===== src/rtl/instruction_decoder.sv =====
// Decode stage for the 8-bit microprocessor: combinational instruction decode
// plus the sequencer reset synchroniser, zero flag and two-step jump nibble flag.
module instruction_decoder #(
    parameter int SYNC_STAGES = 2
) (
    input  logic       clk,
    input  logic       reset_n,
    input  logic [7:0] pm_data,
    input  logic       alu_zero,
    output logic       sync_reset,
    output logic [7:0] ir,
    output logic       jmp,
    output logic       jmp_nz,
    output logic       dont_jmp,
    output logic       jump_flag,
    output logic [3:0] jmp_addr,
    output logic [7:0] dst_ld,
    output logic [2:0] src_sel,
    output logic       use_imm,
    output logic [3:0] imm,
    output logic       alu_en,
    output logic [2:0] alu_func
);

    typedef struct packed {
        logic       jmp;
        logic       jmp_nz;
        logic [3:0] jmp_addr;
        logic [7:0] dst_ld;
        logic [2:0] src_sel;
        logic       use_imm;
        logic [3:0] imm;
        logic       alu_en;
        logic [2:0] alu_func;
    } ctrl_t;

    logic [SYNC_STAGES-1:0] rst_sync;
    ctrl_t                  dec;

    // Asserts asynchronously, releases only after SYNC_STAGES clean edges.
    always_ff @(posedge clk or negedge reset_n) begin
        if (!reset_n) rst_sync <= '1;
        else          rst_sync <= {rst_sync[SYNC_STAGES-2:0], 1'b0};
    end

    assign sync_reset = rst_sync[SYNC_STAGES-1];

    always_comb begin
        dec = '0;
        if (!sync_reset) begin
            if (!pm_data[7]) begin
                dec.dst_ld  = 8'b1 << pm_data[6:4];
                dec.use_imm = 1'b1;
                dec.imm     = pm_data[3:0];
            end else if (!pm_data[6]) begin
                dec.src_sel = pm_data[2:0];
                // A move onto itself is the NOP encoding.
                if (pm_data[5:3] != pm_data[2:0])
                    dec.dst_ld = 8'b1 << pm_data[5:3];
            end else if (!pm_data[5]) begin
                dec.alu_en   = 1'b1;
                dec.alu_func = pm_data[4:2];
            end else begin
                dec.jmp_addr = pm_data[3:0];
                dec.jmp      = ~pm_data[4];
                dec.jmp_nz   = pm_data[4];
            end
        end
    end

    assign jmp      = dec.jmp;
    assign jmp_nz   = dec.jmp_nz;
    assign jmp_addr = dec.jmp_addr;
    assign dst_ld   = dec.dst_ld;
    assign src_sel  = dec.src_sel;
    assign use_imm  = dec.use_imm;
    assign imm      = dec.imm;
    assign alu_en   = dec.alu_en;
    assign alu_func = dec.alu_func;

    always_ff @(posedge clk or negedge reset_n) begin
        if (!reset_n) begin
            ir        <= 8'h00;
            dont_jmp  <= 1'b0;
            jump_flag <= 1'b0;
        end else begin
            ir <= pm_data;
            if (sync_reset) begin
                dont_jmp  <= 1'b0;
                jump_flag <= 1'b0;
            end else begin
                if (alu_en)         dont_jmp  <= alu_zero;
                if (jmp || jmp_nz)  jump_flag <= ~jump_flag;
            end
        end
    end

endmodule


===== config.mk =====
export PLATFORM = asap7
export DESIGN_NAME = instruction_decoder
export DESIGN_NICKNAME = d
export VERILOG_FILES = /design/src/rtl/instruction_decoder.sv
export SDC_FILE = /design/constraint.sdc
export NUM_CORES = 1
export LEC_CHECK = 0
export ABC_AREA = 1
export BUFFER_PORTS_ARGS = -buffer_cell BUFx2_ASAP7_75t_R
export CORE_MARGIN = 1
export CORE_UTILIZATION = 30
export CORNER = TC
export CTS_CLUSTER_DIAMETER = 5
export CTS_CLUSTER_SIZE = 8
export DETAILED_ROUTE_END_ITERATION = 12
export GPL_TIMING_DRIVEN = 0
export MAX_ROUTING_LAYER = M5
export PLACE_DENSITY = 0.63
export SETUP_SLACK_MARGIN = 20.0
export SYNTH_ARGS = -nofsm -noshare
export SYNTH_HDL_FRONTEND = slang
export SYNTH_SLANG_ARGS = --single-unit

===== constraint.sdc =====
# times in ps, capacitances in fF
create_clock -name clk -period 160 [get_ports clk]
set_input_delay 32 -clock clk [delete_from_list [all_inputs] [get_ports clk]]
set_output_delay 32 -clock clk [all_outputs]
set_load 5 [all_outputs]

==> results of run 1 <==
worst reg2reg max path, stage by stage, from the launching register on:
cell and delay, ps:
DFFASRHQNx1 62, BUFx6f 25, NAND2x2 16, NOR2x2 18, NAND2x2 22, BUFx3 24
OAI21x1 13, NOR2x2 10
flip-flops by register name, summed over array words and instances (netlist names):
name       count
dont_jmp       1
ir             8
jump_flag      1
rst_sync       2
synth_stat cells, types with 2 or more instances:
library cell	instances
INVx1	19
OAI21x1	9
DFFASRHQNx1	12
AO21x1	5
INVx2	2
NOR2x2	2
OR3x1	6
BUFx6f	2
NAND2x1	11
NOR2x1	13
AOI21x1	7
BUFx3	3
NAND2x2	3
AND3x1	12
final cells by class:
cell class | instances | area [µm²] | share of cell area
tap | 48 | 1.40 | 0.0613
buffer | 5 | 0.554 | 0.0243
tie | 13 | 0.569 | 0.0249
inverter | 21 | 1.08 | 0.0472
multi-input combinational | 74 | 8.22 | 0.360
sequential | 12 | 4.55 | 0.199
timing repair buffer | 67 | 6.08 | 0.266
clock buffer | 4 | 0.394 | 0.0172
where the power goes:
| group | internal, mW | leakage [nW] | switching (mW) | total [mW] |
|---|---|---|---|---|
| clock | 0.0400 | 0.443 | 0.0282 | 0.0682 |
| sequential | 0.0713 | 2.10 | 0.00163 | 0.0729 |
| combinational | 0.0430 | 17.9 | 0.0658 | 0.109 |
| total | 0.154 | 20.5 | 0.0956 | 0.250 |
kinds of logic (layout without fill, tap and decap cells):
group,count (synthesis),in the layout
simple gates,50,50
xor+xnor,3,3
compound gates,21,21
flops,12,12
buf+inv,26,97
other cells,2,13
worst max path at each step:
stage,endpoint,slack (ps),start
global route,alu_func[1],-107,rst_sync[1]
detailed placement,dst_ld[5],-78,pm_data[7]
finish,alu_func[1],-98,rst_sync[1]
CTS,alu_func[1],-100,rst_sync[1]
global placement,dst_ld[5],-77,pm_data[7]
floorplan,alu_func[0],-37,rst_sync[1]
metrics by stage:
step                      hold WS, ps  cell area, µm²  power [mW]
final                            4.04            22.8       0.250
after CTS                        4.17            22.6       0.250
after floorplan                  5.33            14.7       0.140
after global routing             4.54            22.8       0.259
after detailed placement         38.0            19.6       0.165
after global placement           37.7            19.6       0.164
what timing repair did:
item                                    4_1_cts  5_1_grt
setup buffers                                 9        2
endpoints found under the setup margin       38       39
hold endpoints to repair                     20        0
hold buffers                                  9        0
pin swaps                                     4        2
resized for setup                            52        2
routing by layer:
layer  routed length (µm)  GRT usage  vias up
M2                    133      0.124      659
M6                      0          -        0
M4                     35     0.0182       22
M5                     20     0.0325        0
M3                    172      0.124       84
M7                      0          -        -
M1                      -          -      502
==> results.cfg, run 1 <==
[yosys]
yosys.area_share.adder = 0
synth-seq-area-share = 0.331
yosys_warnings = 1
synth_area_leaders = DFFASRHQNx1 (33%), NOR2x1 (8.3%), AND3x1 (7.6%)
synth-compound-area-share = 0.168
synth-seq-cells = 12
synth_comb_area_leader = simple AND/OR/NAND/NOR gates
yosys.area_share.simple = 0.349
yosysTopAreaCellShare = 0.331
ys.flop_type = DFFASRHQNx1
async_flop_share = 1.00
yosysUniqueCellTypes = 22
netlist_instances = 114
synth_xor_area_frac = 0.0361
yosysTopAreaCell = DFFASRHQNx1
syn_area_per_cell_um2 = 0.120
syn-cell-area_um2 = 13.7

[sta]
hold_viol = 0
fmax_ghz = 3.88
period_needed_ps = 258
rsz0062_at_grt = true
clock_skew_ps = 2.71
period_share = 1.61
slew_viol_final = 0
setup_ws_ps = -97.6
maxSlewHeadroom = 0.790
setup_viol_count_final = 39
setup-tns-final_ps = -2496
worst_slew_pin_slew_ps = 67.3

[global_route]
grt.overflow.total = 0
grt_first_pass_wirelength_um = 595
grt_max_degree = 13
grt_pass1_vias = 1291
grt_util_all_layers = 0.0796

[run]
cap_viol_max_count = 0

[cts]
htreeDepth = 1
clk_pin_slew_ps = 22
insertion_delay_ps = 41
cts_root_buf = BUFx2
numCtsBuffers = 3
cts_tree = done
cts_sinks = 12
clockBufferDepth = 2

[routing]
wire_per_inst_um = 1.48
drtPass1Iterations = 3
routed_wl_um = 362
drc = 0
vias_per_cell = 5.19
via_count = 1267
final_antenna_net_count = 0
drtIter0Drc = 10

[layout]
areaGrowthSynthToFinish_pct = 66.4
final_cells = 244
layout_common_cells = BUFx3 (35), BUFx2 (28), INVx1 (15)
final_common_cell = BUFx3
nets = 208
fillCellCount = 220
drive_gt1_frac = 0.515
final_util = 0.527
diodes = 0

[critical_path]
worst-path-stages = 6
slowest_stage = DFFASRHQNx1
r2r_end = dont_jmp
crit_top_cell = NAND2x2
cp-start-kind = flip-flop
r2r_cells = 7
required_ps = 128
cp_max_fo = 6
crit_path_end_kind = primary output
reg2reg_from = rst_sync[1]
arrival_ps = 226
reg2reg_setup_slack_ps = -44
critPathKind = reg2out
crit_family = simple AND/OR/NAND/NOR gates
worstPathCellList = BUFx6f -> NAND2x2 -> NOR2x2 -> NAND2x2 -> NOR2x1 -> BUFx3
cpPeakStageDelay_ps = 62
crit_buf_inv = 2

[power]
ir_worst_vdd_mv = 2.21
leakage_nw = 20.5
powerDensity_nw_per_um2 = 10900

[floorplan]
initial_utilization = 0.317
die_h_um = 8.77
rows = 24
dieWidth_um = 8.77
placeableCoreArea_um2 = 43.4
top_level_ports = 48
die_area_um2 = 76.8

[placed_design]
place_inst = 220
dp_hpwl_um = 281
gp_congestion = 0.556
portBuffers = 47
post-place-ws_ps = -78.2

[worst_hold_path]
hold_class = in2async

[outcome]
violations = setup timing
status = finished, violations left
Note: power is estimated with default switching activity, not from simulation.
==> inputs of run 2 (changes only) <==
--- a/config.mk
+++ b/config.mk
@@ -17,6 +17,8 @@
 export MAX_ROUTING_LAYER = M5
 export PLACE_DENSITY = 0.63
 export SETUP_SLACK_MARGIN = 20.0
+export SKIP_LAST_GASP = 1
 export SYNTH_ARGS = -nofsm -noshare
 export SYNTH_HDL_FRONTEND = slang
 export SYNTH_SLANG_ARGS = --single-unit
+export TNS_END_PERCENT = 50
==> run 2 against run 1 <==
Critical path type unchanged. The run still ends with setup timing unresolved. First-iteration DRC count down 40%. Register-to-register slack worse by 3 ps. Critical path depth unchanged. Clock power up 1%. Utilization down 3.6 points.
==> results.cfg, run 2 (same netlist as run 1, synthesis figures left out) <==
[sta]
setup_ws_ps = -98.8
period_share = 1.62
worst_hold_slack_ps = 4.01
maxSlewHeadroom = 0.788
hold_viol = 0
setup-tns-final_ps = -2523
clock_skew_ps = 2.98
slew_viol_final = 0
period_needed_ps = 259
setup_viol_count_final = 38
fmax_ghz = 3.86
worst_slew_pin_slew_ps = 68.0
rsz0062_at_grt = true

[power]
pwr-share-seq = 0.304
p_sw_frac = 0.390
p_int_mw = 0.146
power_switching_mw = 0.0933
leakage_nw = 17.2
ir_worst_vdd_mv = 2.22
clock_power_share = 0.288
powerDensity_nw_per_um2 = 11200
power_frac_comb = 0.407

[layout]
top_register = ir
final_util = 0.491
largest_reg_flops = 8
largest_registers = ir x8, rst_sync x2
final_common_cell = BUFx2
areaGrowthSynthToFinish_pct = 55.1
diodes = 0
drive_gt1_frac = 0.474
nets = 202
fillCellCount = 249
layout_common_cells = BUFx2 (50), INVx1 (18), BUFx3 (15)
final_cells = 238

[global_route]
grt_max_degree = 13
grt_pass1_vias = 1232
grt_first_pass_wirelength_um = 543
grt_util_all_layers = 0.0719
grt.overflow.total = 0

[cts]
htreeDepth = 1
numCtsBuffers = 3
cts_tree = done
insertion_delay_ps = 41
clk_pin_slew_ps = 23
cts_sinks = 12
cts_root_buf = BUFx2
clockBufferDepth = 2

[critical_path]
required_ps = 128
reg2reg_setup_slack_ps = -47
r2r_cells = 7
critPathKind = reg2out
crit_path_end_kind = primary output
cp-start-kind = flip-flop
arrival_ps = 227
cp_max_fo = 5

[outcome]
violations = setup timing
status = finished, violations left

[placed_design]
portBuffers = 47
place_inst = 220
gp_congestion = 0.559
dp_hpwl_um = 269
post-place-ws_ps = -69.2

[routing]
wire_per_inst_um = 1.42
final_antenna_net_count = 0
vias_per_cell = 5.18
drtIter0Drc = 6
via_count = 1234
drtPass1Iterations = 3
routed_wl_um = 339
drc = 0

[floorplan]
placeableCoreArea_um2 = 43.4
top_level_ports = 48
initial_utilization = 0.317
dieWidth_um = 8.77
rows = 24
die_h_um = 8.77
die_area_um2 = 76.8

[worst_hold_path]
hold_class = in2async

[run]
cap_viol_max_count = 0
## run 2: worst paths after layout
check	from	to
setup / recovery	rst_sync[1]	alu_func[0]
hold / removal	reset_n	ir[0]
setup reg to reg	rst_sync[1]	dont_jmp
hold reg to reg	rst_sync[0]	rst_sync[1]
max in group asynchronous	reset_n	rst_sync[1]
min in group clk	pm_data[4]	ir[4]
## run 2: cell type report
class / instances / area (µm²) / share of cell area
buffer: 5 / 0.554 / 0.0260
clock buffer: 4 / 0.394 / 0.0185
inverter: 21 / 0.962 / 0.0452
multi-input combinational: 74 / 8.11 / 0.381
sequential: 12 / 4.55 / 0.214
tap: 48 / 1.40 / 0.0657
tie: 13 / 0.569 / 0.0267
timing repair buffer: 61 / 4.77 / 0.224
## run 2: power groups by stage
stage	clock, mW	sequential, mW	combinational, mW
finish	0.0690	0.0728	0.0975
global route	0.0722	0.0730	0.102
CTS	0.0694	0.0728	0.0945
detailed placement	0	0.0747	0.0891
global placement	0	0.0747	0.0886
floorplan	0	0.0746	0.0641
## run 2: what timing repair did
| action | 4_1_cts | 5_1_grt |
|---|---|---|
| resized for setup | 9 | 3 |
| pin swaps | 4 | 2 |
| hold buffers | 8 | 1 |
| hold endpoints to repair | 19 | 1 |
| setup endpoints to repair | 38 | 39 |
| setup buffers | 3 | 2 |
## run 2: stage by stage
step	power (mW)	area [µm²]
CTS	0.237	20.8
global route	0.247	21.3
floorplan	0.139	14.6
detailed placement	0.164	19.4
finish	0.239	21.3
global placement	0.163	19.4
## run 2: critical path, cell delays in order (launching register included)
cell,delay (ps)
DFFASRHQNx1,63
BUFx6f,26
NAND2x2,16
NOR2x2,18
NAND2x2,21
NOR2x1,15
BUFx3,25
## run 2: routing by layer
layer	wire [µm]	track usage	up-vias
M5	22	0.0297	0
M7	0	-	-
M4	26	0.0118	25
M3	157	0.110	77
M1	-	-	490
M6	0	-	0
M2	132	0.118	642
==> inputs of run 3 (changes only) <==
--- a/config.mk
+++ b/config.mk
@@ -7,15 +7,17 @@
 export LEC_CHECK = 0
 export ABC_AREA = 1
 export BUFFER_PORTS_ARGS = -buffer_cell BUFx2_ASAP7_75t_R
+export CELL_PAD_IN_SITES_DETAIL_PLACEMENT = 1
+export CELL_PAD_IN_SITES_GLOBAL_PLACEMENT = 2
 export CORE_MARGIN = 1
-export CORE_UTILIZATION = 30
+export CORE_UTILIZATION = 25
 export CORNER = TC
 export CTS_CLUSTER_DIAMETER = 5
 export CTS_CLUSTER_SIZE = 8
 export DETAILED_ROUTE_END_ITERATION = 12
 export GPL_TIMING_DRIVEN = 0
 export MAX_ROUTING_LAYER = M5
-export PLACE_DENSITY = 0.63
+export PLACE_DENSITY = 0.81
 export SETUP_SLACK_MARGIN = 20.0
 export SKIP_LAST_GASP = 1
 export SYNTH_ARGS = -nofsm -noshare
==> run 3 against run 2 <==
The flow still finishes with violations (setup timing). Worst hold slack improved by 0.11 ps. Power fell by 0.61%. Sequential power hardly changed. Combinational power decreased by 0.7%. Cell area is 0.27% higher. Clock-buffer cell count did not move. Fmax down 0.21%. Critical path depth is the same. Utilization shrank 9.2 points. Via count hardly changed. Setup slack worse by 0.53 ps. Largest power group unchanged.
==> results.cfg, run 3 (same netlist as run 1, synthesis figures left out) <==
[power]
p_int_mw = 0.145
power_switching_mw = 0.0924
clock_power_share = 0.286
leakage_nw = 17.1
powerDensity_nw_per_um2 = 11100
power_frac_comb = 0.407
p_sw_frac = 0.389
ir_worst_vdd_mv = 1.68
pwr-share-seq = 0.307

[critical_path]
cpPeakStageDelay_ps = 62
crit_path_end_kind = primary output
crit_family = buffers and inverters
reg2reg_setup_slack_ps = -52
worst-path-stages = 6
reg2reg_from = rst_sync[1]
cp_max_fo = 6
crit_buf_inv = 3
setup.worst_path.end = dst_ld[5]
worstPathCellList = BUFx6f -> BUFx3 -> NAND2x2 -> OR3x1 -> OAI21x1 -> BUFx3
slowest_stage = DFFASRHQNx1
required_ps = 128
cp-start-kind = flip-flop
arrival_ps = 227
r2r_cells = 7
critPathKind = reg2out
crit_top_cell = BUFx3
crit_path_start = rst_sync[1]
r2r_end = dont_jmp

[routing]
wire_per_inst_um = 1.53
vias_per_cell = 5.05
final_antenna_net_count = 0
drc = 0
drtPass1Iterations = 2
routed_wl_um = 373
via_count = 1233
drtIter0Drc = 12

[layout]
layout_common_cells = BUFx2 (50), INVx1 (18), BUFx3 (16)
areaGrowthSynthToFinish_pct = 55.5
top_register = ir
drive_gt1_frac = 0.468
largest_registers = ir x8, rst_sync x2
final_common_cell = BUFx2
diodes = 0
largest_reg_flops = 8
nets = 202
final_util = 0.399

[global_route]
gr-usage-m2 = 0.114
grt_pass1_vias = 1294
grt_first_pass_wirelength_um = 595
grt_util_all_layers = 0.0687
grt.overflow.total = 0
grt.busiest_layer = M2
gr-usage-m4 = 0.0121
grt_max_degree = 13
grt.m3_usage = 0.110

[sta]
slew_viol_final = 0
clock_skew_ps = 2.72
period_needed_ps = 259
worst_slew_pin_slew_ps = 69.4
rsz0062_at_grt = true
maxSlewHeadroom = 0.783
setup_ws_ps = -99.3
period_share = 1.62
hold_viol = 0
setup_viol_count_final = 38
fmax_ghz = 3.86

[outcome]
violations = setup timing
status = finished, violations left

[cts]
cts_root_buf = BUFx2
clk_pin_slew_ps = 22
numCtsBuffers = 3
insertion_delay_ps = 40
clockBufferDepth = 2
cts_tree = done
cts_sinks = 12
htreeDepth = 1

[placed_design]
portBuffers = 47
dp_hpwl_um = 305
gp_congestion = 0.575
post-place-ws_ps = -72.4

[floorplan]
die_area_um2 = 88.6
top_level_ports = 48
dieWidth_um = 9.41
die_h_um = 9.41
initial_utilization = 0.257
placeableCoreArea_um2 = 53.5
rows = 27

[run]
cap_viol_max_count = 0

[worst_hold_path]
hold_class = in2async
==> run 3: cell types whose count changed in the layout (fill, tap and decap cells not counted) <==
| cell | before | now |
|---|---|---|
| BUFx3 | 15 | 16 |
| BUFx6f | 4 | 3 |
| NAND2x2 | 5 | 4 |
| NAND2x1 | 9 | 10 |
==> run 3: how the worst min path moves through the flow <==
| stage | depth (start not counted) | startpoint | end | slack (ps) |
|---|---|---|---|---|
| floorplan | 0 | reset_n | rst_sync[0] | 5 |
| global placement | 1 | reset_n | ir[3] | 38 |
| detailed placement | 1 | reset_n | ir[0] | 38 |
| CTS | 2 | reset_n | ir[0] | 4 |
| global route | 2 | reset_n | jump_flag | 6 |
| finish | 2 | reset_n | ir[0] | 4 |
==> run 3: area by class of cell <==
class                      count  area (µm²)
buffer                         5       0.554
inverter                      21       0.962
multi-input combinational     74        8.05
tap                           54        1.57
tie                           13       0.569
sequential                    12        4.55
fill                         384        32.2
clock buffer                   4       0.394
timing repair buffer          61        4.71
==> run 3: through the flow <==
stage	power (mW)	hold slack [ps]	area, µm²	setup TNS [ps]	instances
floorplan	0.139	5.33	14.6	-657	125
global placement	0.164	37.9	19.6	-1425	226
detailed placement	0.165	38.0	19.6	-1495	226
CTS	0.237	4.35	21.0	-2554	241
global route	0.246	5.66	21.4	-2827	244
finish	0.238	4.13	21.4	-2556	244
==> run 3: power by group through the flow <==
stage | registers (mW) | logic, mW | clock network [mW]
global route | 0.0731 | 0.101 | 0.0712
global placement | 0.0747 | 0.0890 | 0
floorplan | 0.0746 | 0.0641 | 0
detailed placement | 0.0748 | 0.0897 | 0
CTS | 0.0730 | 0.0951 | 0.0694
finish | 0.0729 | 0.0968 | 0.0681
==> run 3: routing by layer <==
layer,wire length [µm],vias to the layer above
M1,-,490
M5,19,0
M4,25,26
M2,145,647
M7,0,-
M3,182,70
M6,0,0
==> run 3: timing repair <==
| item | in CTS | in global routing |
|---|---|---|
| gates resized for setup | 9 | 2 |
| hold buffers | 9 | 0 |
| hold endpoints to repair | 20 | 0 |
| pin swaps | 3 | 2 |
| setup endpoints to repair | 38 | 39 |
| setup buffers | 2 | 3 |
